File: src/rtl/cfg_timeout_pkg.sv
// rtl/cfg_timeout_pkg.sv - shared types and constants for the config-space access timeout controller
package cfg_timeout_pkg;

    typedef enum logic [1:0] {
        S_IDLE        = 2'd0,
        S_WAIT_RSP    = 2'd1,
        S_TIMEOUT_RSP = 2'd2,
        S_DRAIN       = 2'd3
    } state_e;

    localparam logic [1:0] RESP_OKAY   = 2'b00;
    localparam logic [1:0] RESP_SLVERR = 2'b10;
    localparam int         STAT_W      = 16;

    function automatic int max_u(input int a, input int b);
        return (a > b) ? a : b;
    endfunction

endpackage

File: src/rtl/cfg_access_timeout_ctrl_if.sv
// rtl/cfg_access_timeout_ctrl_if.sv - HPS/CS handshake and response-mux bundle
interface cfg_access_timeout_ctrl_if #(
    parameter int ADDR_WIDTH = 14,
    parameter int DATA_WIDTH = 32,
    parameter int RESP_WIDTH = 2
);
    logic                  hps_read_i;
    logic                  hps_write_i;
    logic [ADDR_WIDTH-1:0] hps_address_i;
    logic                  hps_waitrequest_o;
    logic                  cs_read_o;
    logic                  cs_write_o;
    logic                  cs_waitrequest_i;
    logic                  cs_readdatavalid_i;
    logic                  cs_writerespvalid_i;
    logic                  config_readdatavalid_o;
    logic                  config_writerespvalid_o;
    logic [DATA_WIDTH-1:0] config_readdata_o;
    logic [RESP_WIDTH-1:0] config_resp_o;
    logic                  select_o;

    modport slave (
        input  hps_read_i, hps_write_i, hps_address_i,
        input  cs_waitrequest_i, cs_readdatavalid_i, cs_writerespvalid_i,
        output hps_waitrequest_o, cs_read_o, cs_write_o,
        output config_readdatavalid_o, config_writerespvalid_o,
        output config_readdata_o, config_resp_o, select_o
    );

    modport master (
        output hps_read_i, hps_write_i, hps_address_i,
        output cs_waitrequest_i, cs_readdatavalid_i, cs_writerespvalid_i,
        input  hps_waitrequest_o, cs_read_o, cs_write_o,
        input  config_readdatavalid_o, config_writerespvalid_o,
        input  config_readdata_o, config_resp_o, select_o
    );
endinterface

File: src/rtl/cfg_timeout_cnt.sv
// rtl/cfg_timeout_cnt.sv - clearable enable-gated up-counter that parks at its terminal value
module cfg_timeout_cnt #(
    parameter int W = 13
) (
    input  logic         i_clk,
    input  logic         i_rst_n,
    input  logic         i_clr,
    input  logic         i_en,
    input  logic [W-1:0] i_term,
    output logic         o_term
);
    logic [W-1:0] r_cnt;

    always_ff @(posedge i_clk or negedge i_rst_n) begin
        if (!i_rst_n) begin
            r_cnt <= '0;
        end else if (i_clr) begin
            r_cnt <= '0;
        end else if (i_en && (r_cnt != i_term)) begin
            r_cnt <= r_cnt + W'(1);
        end
    end

    assign o_term = (r_cnt == i_term);
endmodule

File: src/rtl/cfg_access_timeout_ctrl.sv
// rtl/cfg_access_timeout_ctrl.sv - one-at-a-time CS access sequencer with synthetic error completion on timeout
module cfg_access_timeout_ctrl
    import cfg_timeout_pkg::*;
#(
    parameter int                    ADDR_WIDTH     = 14,
    parameter int                    DATA_WIDTH     = 32,
    parameter int                    RESP_WIDTH     = 2,
    parameter int                    TIMEOUT_CYCLES = 4096,
    parameter int                    DRAIN_CYCLES   = 4096,
    parameter logic [DATA_WIDTH-1:0] TIMEOUT_DATA   = '1,
    parameter logic [RESP_WIDTH-1:0] TIMEOUT_RESP   = RESP_WIDTH'(RESP_SLVERR)
) (
    input  logic                  clk_i,
    input  logic                  rstn_i,
    input  logic                  timeout_en_i,
    cfg_access_timeout_ctrl_if.slave bus,
    output logic                  timeout_pulse_o,
    output logic [STAT_W-1:0]     timeout_count_o,
    output logic [ADDR_WIDTH-1:0] last_timeout_addr_o
);
    localparam int CNT_W = $clog2(max_u(TIMEOUT_CYCLES, DRAIN_CYCLES) + 1);
    localparam logic [CNT_W-1:0] TO_TERM = CNT_W'(TIMEOUT_CYCLES - 1);
    localparam logic [CNT_W-1:0] DR_TERM = CNT_W'(DRAIN_CYCLES - 1);

    state_e                r_state;
    logic                  r_is_write;
    logic                  r_no_drain;
    logic [ADDR_WIDTH-1:0] r_addr;
    logic                  r_select;
    logic                  r_cfg_rvalid;
    logic                  r_cfg_wvalid;
    logic [DATA_WIDTH-1:0] r_cfg_rdata;
    logic [RESP_WIDTH-1:0] r_cfg_resp;
    logic                  r_pulse;
    logic [STAT_W-1:0]     r_count;
    logic [ADDR_WIDTH-1:0] r_last_addr;

    logic                  w_strobe, w_idle, w_stall, w_accept, w_match;
    logic                  w_cnt_term, w_cnt_fire, w_cnt_clr;
    logic                  w_stall_to, w_wait_to, w_enter_to, w_wait_done, w_drain_done;
    logic                  w_to_is_write;
    logic [ADDR_WIDTH-1:0] w_to_addr;
    logic [CNT_W-1:0]      w_term_val;

    assign w_idle     = (r_state == S_IDLE);
    assign w_strobe   = bus.hps_read_i | bus.hps_write_i;
    assign w_stall    = w_idle && w_strobe && bus.cs_waitrequest_i;
    assign w_accept   = w_idle && w_strobe && !bus.cs_waitrequest_i;
    assign w_match    = r_is_write ? bus.cs_writerespvalid_i : bus.cs_readdatavalid_i;
    assign w_cnt_fire = timeout_en_i && w_cnt_term;

    assign w_stall_to   = w_stall && w_cnt_fire;
    assign w_wait_done  = (r_state == S_WAIT_RSP) && w_match;
    assign w_wait_to    = (r_state == S_WAIT_RSP) && !w_match && w_cnt_fire;
    assign w_drain_done = (r_state == S_DRAIN) && (w_match || w_cnt_fire);
    assign w_enter_to   = w_stall_to || w_wait_to;

    // A stalled access has not been latched yet, so its attributes come straight off the bus.
    assign w_to_is_write = w_idle ? bus.hps_write_i   : r_is_write;
    assign w_to_addr     = w_idle ? bus.hps_address_i : r_addr;

    assign w_term_val = (r_state == S_DRAIN) ? DR_TERM : TO_TERM;
    assign w_cnt_clr  = (w_idle && !w_stall) || w_stall_to || w_wait_done || w_wait_to
                      || (r_state == S_TIMEOUT_RSP) || w_drain_done;

    cfg_timeout_cnt #(.W(CNT_W)) u_cnt (
        .i_clk   (clk_i),
        .i_rst_n (rstn_i),
        .i_clr   (w_cnt_clr),
        .i_en    (timeout_en_i),
        .i_term  (w_term_val),
        .o_term  (w_cnt_term)
    );

    always_ff @(posedge clk_i or negedge rstn_i) begin
        if (!rstn_i) begin
            r_state      <= S_IDLE;
            r_is_write   <= 1'b0;
            r_no_drain   <= 1'b0;
            r_addr       <= '0;
            r_select     <= 1'b0;
            r_cfg_rvalid <= 1'b0;
            r_cfg_wvalid <= 1'b0;
            r_cfg_rdata  <= '0;
            r_cfg_resp   <= '0;
            r_pulse      <= 1'b0;
            r_count      <= '0;
            r_last_addr  <= '0;
        end else begin
            r_pulse      <= 1'b0;
            r_cfg_rvalid <= 1'b0;
            r_cfg_wvalid <= 1'b0;
            r_cfg_rdata  <= '0;
            r_cfg_resp   <= '0;
            case (r_state)
                S_IDLE: begin
                    if (w_accept || w_stall_to) begin
                        r_addr     <= bus.hps_address_i;
                        r_is_write <= bus.hps_write_i;
                        r_no_drain <= w_stall_to;
                        r_state    <= w_stall_to ? S_TIMEOUT_RSP : S_WAIT_RSP;
                    end
                end
                S_WAIT_RSP: begin
                    if (w_match) begin
                        r_state <= S_IDLE;
                    end else if (w_cnt_fire) begin
                        r_state <= S_TIMEOUT_RSP;
                    end
                end
                S_TIMEOUT_RSP: begin
                    r_state  <= r_no_drain ? S_IDLE : S_DRAIN;
                    r_select <= !r_no_drain;
                end
                S_DRAIN: begin
                    if (w_drain_done) begin
                        r_state  <= S_IDLE;
                        r_select <= 1'b0;
                    end
                end
                default: r_state <= S_IDLE;
            endcase
            if (w_enter_to) begin
                r_select     <= 1'b1;
                r_cfg_rvalid <= !w_to_is_write;
                r_cfg_wvalid <= w_to_is_write;
                r_cfg_rdata  <= TIMEOUT_DATA;
                r_cfg_resp   <= TIMEOUT_RESP;
                r_pulse      <= 1'b1;
                r_count      <= (r_count == {STAT_W{1'b1}}) ? r_count : r_count + STAT_W'(1);
                r_last_addr  <= w_to_addr;
            end
        end
    end

    assign bus.cs_read_o         = w_idle && !w_stall_to && bus.hps_read_i;
    assign bus.cs_write_o        = w_idle && !w_stall_to && bus.hps_write_i;
    assign bus.hps_waitrequest_o = w_idle ? (bus.cs_waitrequest_i && !w_stall_to) : 1'b1;

    assign bus.select_o                = r_select;
    assign bus.config_readdatavalid_o  = r_cfg_rvalid;
    assign bus.config_writerespvalid_o = r_cfg_wvalid;
    assign bus.config_readdata_o       = r_cfg_rdata;
    assign bus.config_resp_o           = r_cfg_resp;
    assign timeout_pulse_o             = r_pulse;
    assign timeout_count_o             = r_count;
    assign last_timeout_addr_o         = r_last_addr;
endmodule

File: src/flat_wrapper.sv
// flat-port wrapper written by rule: the top's interface ports become plain ports
module cfg_access_timeout_ctrl_flat import cfg_timeout_pkg::*;
#(
    parameter int                    ADDR_WIDTH     = 14,
    parameter int                    DATA_WIDTH     = 32,
    parameter int                    RESP_WIDTH     = 2,
    parameter int                    TIMEOUT_CYCLES = 4096,
    parameter int                    DRAIN_CYCLES   = 4096,
    parameter logic [DATA_WIDTH-1:0] TIMEOUT_DATA   = '1,
    parameter logic [RESP_WIDTH-1:0] TIMEOUT_RESP   = RESP_WIDTH'(RESP_SLVERR)
)
  (clk_i, rstn_i, timeout_en_i, timeout_pulse_o, timeout_count_o, last_timeout_addr_o, bus_hps_read_i, bus_hps_write_i, bus_hps_address_i, bus_cs_waitrequest_i, bus_cs_readdatavalid_i, bus_cs_writerespvalid_i, bus_hps_waitrequest_o, bus_cs_read_o, bus_cs_write_o, bus_config_readdatavalid_o, bus_config_writerespvalid_o, bus_config_readdata_o, bus_config_resp_o, bus_select_o);
  cfg_access_timeout_ctrl_if #(.ADDR_WIDTH(ADDR_WIDTH), .DATA_WIDTH(DATA_WIDTH), .RESP_WIDTH(RESP_WIDTH)) bus_i ();
  input  logic clk_i;
  input  logic rstn_i;
  input  logic timeout_en_i;
  output logic timeout_pulse_o;
  output logic [STAT_W-1:0] timeout_count_o;
  output logic [ADDR_WIDTH-1:0] last_timeout_addr_o;
  input wire logic [$bits(bus_i.hps_read_i)-1:0] bus_hps_read_i;
  input wire logic [$bits(bus_i.hps_write_i)-1:0] bus_hps_write_i;
  input wire logic [$bits(bus_i.hps_address_i)-1:0] bus_hps_address_i;
  input wire logic [$bits(bus_i.cs_waitrequest_i)-1:0] bus_cs_waitrequest_i;
  input wire logic [$bits(bus_i.cs_readdatavalid_i)-1:0] bus_cs_readdatavalid_i;
  input wire logic [$bits(bus_i.cs_writerespvalid_i)-1:0] bus_cs_writerespvalid_i;
  output wire logic [$bits(bus_i.hps_waitrequest_o)-1:0] bus_hps_waitrequest_o;
  output wire logic [$bits(bus_i.cs_read_o)-1:0] bus_cs_read_o;
  output wire logic [$bits(bus_i.cs_write_o)-1:0] bus_cs_write_o;
  output wire logic [$bits(bus_i.config_readdatavalid_o)-1:0] bus_config_readdatavalid_o;
  output wire logic [$bits(bus_i.config_writerespvalid_o)-1:0] bus_config_writerespvalid_o;
  output wire logic [$bits(bus_i.config_readdata_o)-1:0] bus_config_readdata_o;
  output wire logic [$bits(bus_i.config_resp_o)-1:0] bus_config_resp_o;
  output wire logic [$bits(bus_i.select_o)-1:0] bus_select_o;
  assign bus_i.hps_read_i = bus_hps_read_i;
  assign bus_i.hps_write_i = bus_hps_write_i;
  assign bus_i.hps_address_i = bus_hps_address_i;
  assign bus_i.cs_waitrequest_i = bus_cs_waitrequest_i;
  assign bus_i.cs_readdatavalid_i = bus_cs_readdatavalid_i;
  assign bus_i.cs_writerespvalid_i = bus_cs_writerespvalid_i;
  assign bus_hps_waitrequest_o = bus_i.hps_waitrequest_o;
  assign bus_cs_read_o = bus_i.cs_read_o;
  assign bus_cs_write_o = bus_i.cs_write_o;
  assign bus_config_readdatavalid_o = bus_i.config_readdatavalid_o;
  assign bus_config_writerespvalid_o = bus_i.config_writerespvalid_o;
  assign bus_config_readdata_o = bus_i.config_readdata_o;
  assign bus_config_resp_o = bus_i.config_resp_o;
  assign bus_select_o = bus_i.select_o;
  cfg_access_timeout_ctrl #(.ADDR_WIDTH(ADDR_WIDTH), .DATA_WIDTH(DATA_WIDTH), .RESP_WIDTH(RESP_WIDTH), .TIMEOUT_CYCLES(TIMEOUT_CYCLES), .DRAIN_CYCLES(DRAIN_CYCLES), .TIMEOUT_DATA(TIMEOUT_DATA), .TIMEOUT_RESP(TIMEOUT_RESP)) u_core (.clk_i(clk_i), .rstn_i(rstn_i), .timeout_en_i(timeout_en_i), .bus(bus_i), .timeout_pulse_o(timeout_pulse_o), .timeout_count_o(timeout_count_o), .last_timeout_addr_o(last_timeout_addr_o));
endmodule
File: config.mk
export PLATFORM = asap7
export DESIGN_NAME = cfg_access_timeout_ctrl_flat
export DESIGN_NICKNAME = d
export VERILOG_FILES = /design/src/rtl/cfg_timeout_pkg.sv /design/src/rtl/cfg_access_timeout_ctrl_if.sv /design/src/rtl/cfg_timeout_cnt.sv /design/src/rtl/cfg_access_timeout_ctrl.sv /design/src/flat_wrapper.sv
export SDC_FILE = /design/constraint.sdc
export NUM_CORES = 1
export LEC_CHECK = 0
export BUFFER_PORTS_ARGS = -buffer_cell BUFx2_ASAP7_75t_R
export CORE_MARGIN = 1
export CORE_UTILIZATION = 55
export CORNER = BC
export DETAILED_ROUTE_END_ITERATION = 7
export PLACE_DENSITY = 0.82
export SETUP_SLACK_MARGIN = 5.0
export SYNTH_ARGS = -nofsm -noshare
export SYNTH_HDL_FRONTEND = slang
export SYNTH_SLANG_ARGS = --single-unit
File: constraint.sdc
# times in ps, capacitances in fF
create_clock -name clk_i -period 270 [get_ports clk_i]
set_clock_uncertainty 5 [all_clocks]
set_input_delay 0 -clock clk_i [delete_from_list [all_inputs] [get_ports clk_i]]
set_output_delay 0 -clock clk_i [all_outputs]
set_load 5 [all_outputs]
==> metrics.txt, run 1 <==
Worst Slack Setup Final=9.91 ps; post-synthesis sequential area ratio=0.490; All-Layer GR Usage=0.0952; DP HPWL=678 um; H-tree Lvls=3; Filler Cell Count=442; Fin. Hold Viols=2; library cell used as clock root buffer=BUFx2; placeable core region=89.8 um^2; number of clock buffers inserted by TritonCTS=9; Mapped Area=about 50 um^2; DRC Markers=0; main area contributors after synthesis=DFFASRHQNx1, NAND2x1, BUFx2, OA211x2, OA21x2; wire length on M2=357 um; power share of the clock group=0.237; Detail Route Antenna Nets=0; failing checks=negative hold slack; number of buffer cells added on primary ports=91; Die Area=134 um^2; Post-Syn Area per Cell=0.144 um^2; warnings from Yosys=1; power per cell area=about 15000 nW/um^2; max-cap viol count=0; final estimated routing congestion in global placement=0.534; total leakage power=36.9 nW; die outline width=11.6 um; leading cell type in the layout, fill and taps excluded=BUFx2; worst-case headroom to the max-slew limit=0.314; startpoint type of the worst setup path=register; Final Critical Period=260 ps; required time worst endpoint=297 ps; final WL=1040 um; path class of the lowest-slack min-delay path=primary input to asynchronous set/reset pin; fraction of registers with async set or reset after synthesis=1.00; fraction of final layout cells sized beyond drive strength 1=0.466; Final Cycle Share=0.963; Peak Freq=3840 MHz; most frequent cells in the layout=BUFx2, DFFASRHQNx1, TIEHIx1; clk sinks=65; beginning of the critical path=u_core.u_cnt.r_cnt[6]; Die Height=about 12 um; Gate Count Post-Synth=between 300 and 400; Setup Slack @ Placement=20.3 ps; overall overflow remaining after global route=0; Top Ports=between 90 and 100; Post-Route Hold Slack=-4.40 ps; RSZ-0062 raised after global routing=no; Detailed Route Iter0 Violations=94; uppermost signal routing layer after detailed routing=M5; Total Nets Final=around 570; number of synthesized register bits=65; crit-path leading delay family=simple AND/OR/NAND/NOR gates; combinational power share=0.358; post-synthesis cell type with the largest combined area=DFFASRHQNx1; sw frac=0.365; slew at the pin with the worst max-slew slack=220 ps; routed len/inst=1.65 um; clock tree buffer depth=2; list of cells traversed by the critical path=BUFx3 -> OR5x1 -> OR3x1 -> OR2x2 -> AO21x1 -> BUFx6f -> NAND2x1 -> OA21x2 -> BUFx2; top fanout value on the critical path=29; net load switching power=0.354 mW; Syn-to-layout area delta=31.0%; WL M4=134 um; share of Yosys cell area claimed by the top area cell type=0.490; Crit Reg-Reg Startpoint=u_core.u_cnt.r_cnt[6]; Setup Crit Path Kind=register to register; max-slew violation total from the final report=0; Max IR drop VDD=4.67 mV; drt first pass iters=4; Synth cell types=27; CTS clk-pin slew, worst paths=28 ps; kind of end point of the critical path=register; number of buffer and inverter instances along the worst setup path=3; leading register cell type out of synthesis=DFFASRHQNx1; final total negative setup slack=0 ps; wire length of the first global-routing pass=approximately 1700 um; largest net degree at the start of global routing=66; outcome=finished with violations; Data arrival, critical path=287 ps; Setup violations, final=0; CTS tree=done; critical path's slowest cell=DFFASRHQNx1; row count=35; number of global-route vias before repair=3664; insertion delay of the later-clocked pin in the worst-skew pair=46 ps; number of vias in the routed layout=3849; Via density=6.15; n_diodes=0; Pint=slightly above 0.6 mW; sequential share of power=0.405; starting density of the core=0.560; slowest cell delay on critical path=around 46 ps; routed wire length on M3=507 um
-- layout make-up --
type / count / area [um^2] / area share
repair buffers: 173 / 12.8 / 0.194
clock inverters: 4 / 0.321 / 0.00487
flip-flops and latches: 65 / 24.6 / 0.374
tie cells: 66 / 2.89 / 0.0438
clock buffers: 11 / 1.06 / 0.0161
multi-input cells: 194 / 20.3 / 0.307
inverters: 43 / 1.88 / 0.0285
well taps: 70 / 2.04 / 0.0310
-- Yosys cell counts (4+ instances only) --
cell         count
AOI21x1         15
AND2x2          12
OA211x2         21
AO21x1           7
XNOR2x1          4
AND3x1           9
NAND2x1         37
OR2x2            5
INVx1           43
BUFx2           43
OR3x1           16
NOR2x1           6
XOR2x2           4
DFFASRHQNx1     65
OA21x2          21
OAI21x1         10
OR5x1            5
XNOR2x2          7
OR4x1           11
-- power groups by stage --
stage | Combinational, mW | Clock, mW | Sequential [mW]
2_1_floorplan | 0.234 | 0 | 0.395
3_3_place_gp | 0.265 | 0 | 0.399
3_5_place_dp | 0.268 | 0 | 0.400
4_1_cts | 0.339 | 0.229 | 0.391
5_1_grt | 0.361 | 0.240 | 0.395
6_report | 0.347 | 0.230 | 0.393
-- worst register-to-register path, stage delays in order (launching register included) --
cell	delay, ps
DFFASRHQNx1	46
BUFx3	19
OR5x1	39
OR3x1	27
OR2x2	22
AO21x1	18
BUFx6f	23
NAND2x1	20
OA21x2	17
BUFx2	13
-- stage by stage --
step                      power [mW]  cells  instance area (um^2)   util  hold WS [ps]
final                          0.970    626                  65.9  0.734         -4.40
after global routing           0.997    626                  65.9  0.734          3.67
after CTS                      0.959    626                  65.9  0.734         0.952
after detailed placement       0.668    538                  59.2  0.659          13.2
after global placement         0.663    538                  59.2  0.659          13.2
after floorplan                0.629    414                  53.1      -         -21.9
-- final timing paths --
path,cells past startpoint,slack (ps),endpoint
min reg2reg,1,35,u_core.last_timeout_addr_o[9]
max in group asynchronous,2,213,u_core.u_cnt.r_cnt[1]
min,2,-4,u_core.last_timeout_addr_o[4]
min in group clk_i,6,3,u_core.u_cnt.r_cnt[3]
max,9,10,u_core.r_addr[1]
max reg2reg,9,10,u_core.r_addr[1]
-- registers in the layout, summed over array words and instances, names as in the netlist --
name                                flops
u_core.bus.config_writerespvalid_o      1
u_core.last_timeout_addr_o             14
u_core.u_cnt.r_cnt                     13
u_core.r_state                          2
u_core.bus.config_readdata_o            1
u_core.bus.config_readdatavalid_o       1
u_core.timeout_count_o                 16
u_core.r_is_write                       1
u_core.r_no_drain                       1
u_core.bus.select_o                     1
u_core.r_addr                          14
-- per-layer routing --
layer | GRT usage | vias up
M1 | - | 1456
M2 | 0.211 | 2062
M3 | 0.191 | 285
M4 | 0.0348 | 46
M5 | 0.0320 | 0
M6 | 0 | 0
M7 | 0 | -
-- cells by family (layout without fill, tap and decap cells) --
family	after synthesis	count (layout)	share of synthesized area
other	2	66	0.00174
xor gates and xnor gates	15	15	0.0490
DFF	65	65	0.490
and+or+nand+nor	103	103	0.187
buffers and inverters	89	231	0.106
AOI/OAI and AO/OA	76	76	0.167
-- repair_timing --
item                                    in CTS  in global routing
resized for setup                            0                  1
endpoints found under the setup margin       0                  2
setup buffers                                0                  0
endpoints found under the hold margin       76                  0
hold buffers                                73                  0
Note: power is estimated with default switching activity, not from simulation.
==> inputs of run 2 (changes only) <==
- REMOVE_ABC_BUFFERS: not set -> 1
==> run 2 against run 1 <==
Against the previous run:
- the run still ends with negative hold slack unresolved
- setup slack worse by 2.5 ps
- worst hold slack better by 0.41 ps
- power down 1.0%
- register-to-register slack worse by 2 ps
- wire length down 3.3%
- critical path type unchanged
- highest routed layer unchanged
==> metrics.txt, run 2 (synthesis results as in run 1) <==
RSZ-0062 raised after global routing=yes; number of global-route vias before repair=3655; clock tree buffer depth=2; worst-case headroom to the max-slew limit=0.328; path class of the lowest-slack min-delay path=primary input to asynchronous set/reset pin; fin cells=628; overall overflow remaining after global route=0; number of vias in the routed layout=3800; wire length of the first global-routing pass=1630 um; Filler Cell Count=448; Die Area=134 um^2; outcome=finished with violations; slew at the pin with the worst max-slew slack=215 ps; clk sinks=between 60 and 70; Largest register FFs=16; placeable core region=89.8 um^2; number of buffer cells added on primary ports=slightly above 90; final total negative setup slack=0 ps; Final Critical Period=263 ps; insertion delay of the later-clocked pin in the worst-skew pair=46 ps; max-slew violation total from the final report=0; All-Layer GR Usage=0.0916; Detail Route Antenna Nets=0; die outline width=between 10 and 15 um; top fanout value on the critical path=13; critical path's slowest cell=DFFASRHQNx1; Max IR drop VDD=5.37 mV; Post-Route Hold Slack=-3.99 ps; list of cells traversed by the critical path=BUFx3 -> OR4x1 -> OR3x1 -> OR2x2 -> OR3x2 -> OR5x1 -> XNOR2x2; slowest cell delay on critical path=between 40 and 50 ps; routed len/inst=around 1.6 um; max-cap viol count=0; Peak Freq=between 3000 and 4000 MHz; kind of end point of the critical path=register; Setup Crit Path Kind=register to register; number of clock buffers inserted by TritonCTS=9; drt first pass iters=4; Setup violations, final=0; n_diodes=0; final WL=1000 um; Top Ports=93; Via density=~6.1; Detailed Route Iter0 Violations=roughly 130; Total Nets Final=575; starting density of the core=0.560; library cell used as clock root buffer=BUFx2; Syn-to-layout area delta=31.2%; reg-to-reg slack, setup=7 ps; DRC Markers=0; largest net degree at the start of global routing=66; total placed cells including tap cells=537; Data arrival, critical path=between 200 and 300 ps; startpoint type of the worst setup path=register; CTS tree=done; H-tree Lvls=3; Fin. Hold Viols=6; Final Cycle Share=0.972; most frequent cells in the layout=BUFx2, DFFASRHQNx1, TIEHIx1; final estimated routing congestion in global placement=0.542; CTS clk-pin slew, worst paths=24 ps; fraction of final layout cells sized beyond drive strength 1=0.468; Die Height=11.6 um; final core area utilization=0.735; required time worst endpoint=~300 ps; row count=35; failing checks=negative hold slack; DP HPWL=~660 um; power per cell area=14500 nW/um^2; total leakage power=~37 nW; leading cell type in the layout, fill and taps excluded=BUFx2
run 2: power breakdown:
part	switching (mW)	internal (mW)
clock network	0.135	0.0871
logic	0.172	0.174
registers	0.0423	0.349
total	0.350	0.610
run 2: layout make-up:
cell class	count	area, um^2	share of cell area
inverters	43	1.88	0.0285
tie cells	66	2.89	0.0437
clock buffers	12	1.04	0.0157
flip-flops and latches	65	24.6	0.373
multi-input cells	194	20.3	0.307
well taps	70	2.04	0.0309
repair buffers	174	12.9	0.196
clock inverters	4	0.321	0.00486
run 2: per-layer routing:
layer	routed length [um]	GRT usage	up-vias
M2	332	0.190	2044
M4	117	0.0363	50
M6	0	0	0
M3	508	0.194	246
M1	-	-	1460
M7	0	0	-
M5	43	0.0289	0
run 2: per-stage QoR:
step	area (um^2)	total power, mW	setup WS (ps)
6_report	66.0	0.960	7.44
5_1_grt	66.0	0.988	3.36
4_1_cts	65.8	0.951	13.1
3_5_place_dp	59.1	0.666	20.1
3_3_place_gp	59.1	0.662	22.6
2_1_floorplan	49.7	0.615	-221
run 2: path summary, 6_finish.rpt:
kind	start	end	depth (start not counted)
worst min-delay path	rstn_i	u_core.last_timeout_addr_o[11]	2
min in group clk_i	timeout_en_i	u_core.u_cnt.r_cnt[3]	6
worst max-delay path	u_core.u_cnt.r_cnt[5]	u_core.timeout_count_o[4]	7
worst max register to register	u_core.u_cnt.r_cnt[5]	u_core.timeout_count_o[4]	7
worst min register to register	u_core.last_timeout_addr_o[3]	u_core.last_timeout_addr_o[3]	1
max in group asynchronous	rstn_i	u_core.u_cnt.r_cnt[9]	2
run 2: critical path: cells and delay by family (launching register included):
family	cells	cell delay, ps
AND/OR/NAND/NOR	5	157
buffers and inverters	1	16
XOR/XNOR	1	21
flip-flops	1	46
run 2: timing repair:
action	4_1_cts	5_1_grt
gates resized for setup	0	1
hold endpoints to repair	99	0
setup endpoints to repair	0	6
hold buffers	73	0
setup buffers	0	2
==> inputs of run 3 (changes only) <==
- BUFFER_PORTS_ARGS: -buffer_cell BUFx2_ASAP7_75t_R -> -buffer_cell BUFx3_ASAP7_75t_R
- PLACE_DENSITY: 0.82 -> 0.81
- SYNTH_HIERARCHICAL: not set -> 1
- SYNTH_MINIMUM_KEEP_SIZE: not set -> 0
==> run 3 against run 2 <==
Against the previous run:
- highest routed layer unchanged
- critical endpoint is now u_core/timeout_count_o[2]
- wire length rose by 15%
- combinational power rose by 11%
- the flow finishes with violations (negative hold slack, negative setup slack)
- synthesized cell count rose by 9.1%
==> metrics.txt, run 3 <==
n_diodes=0; All-Layer GR Usage=0.0997; WL M4=between 100 and 150 um; outcome=finished with violations; global routing usage on M4=0.0279; net load switching power=0.378 mW; sequential share of power=0.370; Die Area=143 um^2; worst-case headroom to the max-slew limit=0.233; leading cell type in the layout, fill and taps excluded=BUFx3; insertion delay of the later-clocked pin in the worst-skew pair=46 ps; total placed cells including tap cells=596; M3 capacity usage during global routing=0.214; warnings from Yosys=34; sw frac=0.369; slew at the pin with the worst max-slew slack=245 ps; number of buffer cells added on primary ports=91; Mapped Area=54.6 um^2; final estimated routing congestion in global placement=~0.52; Total Nets Final=635; kind of end point of the critical path=register; wire length of the first global-routing pass=approximately 1800 um; combinational power share=0.375; Largest register FFs=16; share of Yosys cell area claimed by the top area cell type=0.451; final WL=1150 um; overall overflow remaining after global route=0; Data arrival, critical path=321 ps; Detail Route Antenna Nets=0; post-route cell area=74.3 um^2; H-tree Lvls=3; wire length on M2=380 um; Die Height=12.0 um; post-placement cell area=66.3 um^2; routed len/inst=roughly 1.7 um; post-synthesis sequential area ratio=0.451; Peak Freq=3420 MHz; leading register cell type out of synthesis=DFFASRHQNx1; most frequent cells in the layout=BUFx3, BUFx2, TIEHIx1; RSZ-0062 raised after global routing=yes; drt first pass iters=4; Setup violations, final=17; max-cap viol count=0; power per cell area=13800 nW/um^2; fraction of registers with async set or reset after synthesis=1.00; fin cells=just under 700; CTS tree=done; Via density=6.11; number of vias in the routed layout=4213; M2 demand-to-capacity share in global routing=0.211; top cell types by occurrence after synthesis=DFFASRHQNx1, INVx1, BUFx2; number of synthesized register bits=65; Final Cycle Share=1.08; post-synthesis cell type with the largest combined area=DFFASRHQNx1; most numerous cell in the Yosys netlist=DFFASRHQNx1; placeable core region=approximately 97 um^2; power share of the clock group=0.255; library cell used as clock root buffer=BUFx2; row count=36; Worst Slack Setup Final=-22.5 ps; DRC Markers=0; Top Ports=93; die outline width=12.0 um; Final Critical Period=292 ps; total design power=between 1 and 1.5 mW; required time worst endpoint=299 ps; Detailed Route Iter0 Violations=160; Setup Crit Path Kind=register to register; Post-Route Hold Slack=-0.352 ps; Fin. Hold Viols=3; routed wire length on M3=between 500 and 600 um; top fanout value on the critical path=7; CTS clk-pin slew, worst paths=about 26 ps; Gate Count Post-Synth=between 300 and 400; path class of the lowest-slack min-delay path=primary input to asynchronous set/reset pin; Synth cell types=38; number of global-route vias before repair=a little under 4000; clk sinks=65; fraction of final layout cells sized beyond drive strength 1=0.435; max-slew violation total from the final report=0; number of clock buffers inserted by TritonCTS=9; total leakage power=46.9 nW; Max IR drop VDD=6.01 mV; DP HPWL=758 um; clock tree buffer depth=2; main area contributors after synthesis=DFFASRHQNx1, BUFx2, AO21x1, INVx1, XNOR2x1; starting density of the core=0.566; Syn-to-layout area delta=36.0%; Pint=~0.65 mW; largest net degree at the start of global routing=66; startpoint type of the worst setup path=register; layer carrying the most global-route usage=M3; failing checks=negative hold slack, negative setup slack; Post-Syn Area per Cell=0.143 um^2
[run 3: layout make-up]
cell class	count	area, um^2
Clock buffer	13	1.37
Clock inverter	3	0.248
Fill cell	437	22.2
Tap cell	72	2.10
Sequential cell	65	24.6
Multi-Input combinational cell	214	23.7
Timing Repair Buffer	191	16.4
Inverter	53	2.42
Tie cell	79	3.46
[run 3: final timing paths]
check | from | end | cells after the start | slack (ps)
hold / removal | rstn_i | u_core/last_timeout_addr_o[9] | 3 | -0.4
min in group clk_i | bus_hps_read_i | u_core/r_is_write | 6 | 3
setup / recovery | u_core/u_cnt/r_cnt[12] | u_core/timeout_count_o[2] | 12 | -22
hold reg to reg | u_core/timeout_count_o[15] | u_core/timeout_count_o[15] | 1 | 35
setup reg to reg | u_core/u_cnt/r_cnt[12] | u_core/timeout_count_o[2] | 12 | -22
max in group asynchronous | rstn_i | u_core/r_no_drain | 3 | 198
[run 3: worst max-delay path, cell delays in order (launching register included)]
cell	delay, ps
DFFASRHQNx1	47
XNOR2x2	28
OR4x1	23
OR3x1	23
NOR3x1	14
NAND2x1	10
OR3x1	21
OA21x2	23
INVx6	7
OAI21x1	12
BUFx6f	19
OR3x1	23
XNOR2x2	21
[run 3: cells by family (layout without fill, tap and decap cells)]
family / Yosys count / in the layout / synth area share
AND/OR/NAND/NOR: 110 / 110 / 0.197
AO/OA/AOI/OAI: 79 / 79 / 0.158
flip-flops: 65 / 65 / 0.451
buffers and inverters: 100 / 260 / 0.114
XOR/XNOR: 25 / 25 / 0.0768
other: 3 / 79 / 0.00240
[run 3: power groups by stage]
stage	Combinational, mW	Clock (mW)	Sequential (mW)
2_1_floorplan	0.241	0	0.392
3_3_place_gp	0.321	0	0.386
3_5_place_dp	0.326	0	0.387
4_1_cts	0.373	0.260	0.378
5_1_grt	0.398	0.271	0.381
6_report	0.384	0.261	0.379
[run 3: repair_timing]
| action | CTS | global route |
|---|---|---|
| hold buffers | 68 | 0 |
| setup buffers | 4 | 4 |
| resized for setup | 4 | 9 |
| pin swaps | 15 | 6 |
| endpoints found under the hold margin | 103 | 0 |
| gates cloned | 1 | 1 |
| setup endpoints to repair | 34 | 41 |
[run 3: stage by stage]
step                TNS, ps  utilization  worst slack (ps)
CTS                    -251        0.760             -20.5
global placement       -180        0.686             -20.3
detailed placement     -240        0.686             -23.9
finish                 -278        0.770             -22.5
global route           -507        0.770             -30.2
floorplan             -8633            -              -221
[run 3: metal layers]
metal	up-vias	share of wire
M1	1586	-
M7	-	0
M6	0	0
M3	284	0.51
M5	0	0.038
M2	2303	0.33
M4	40	0.12
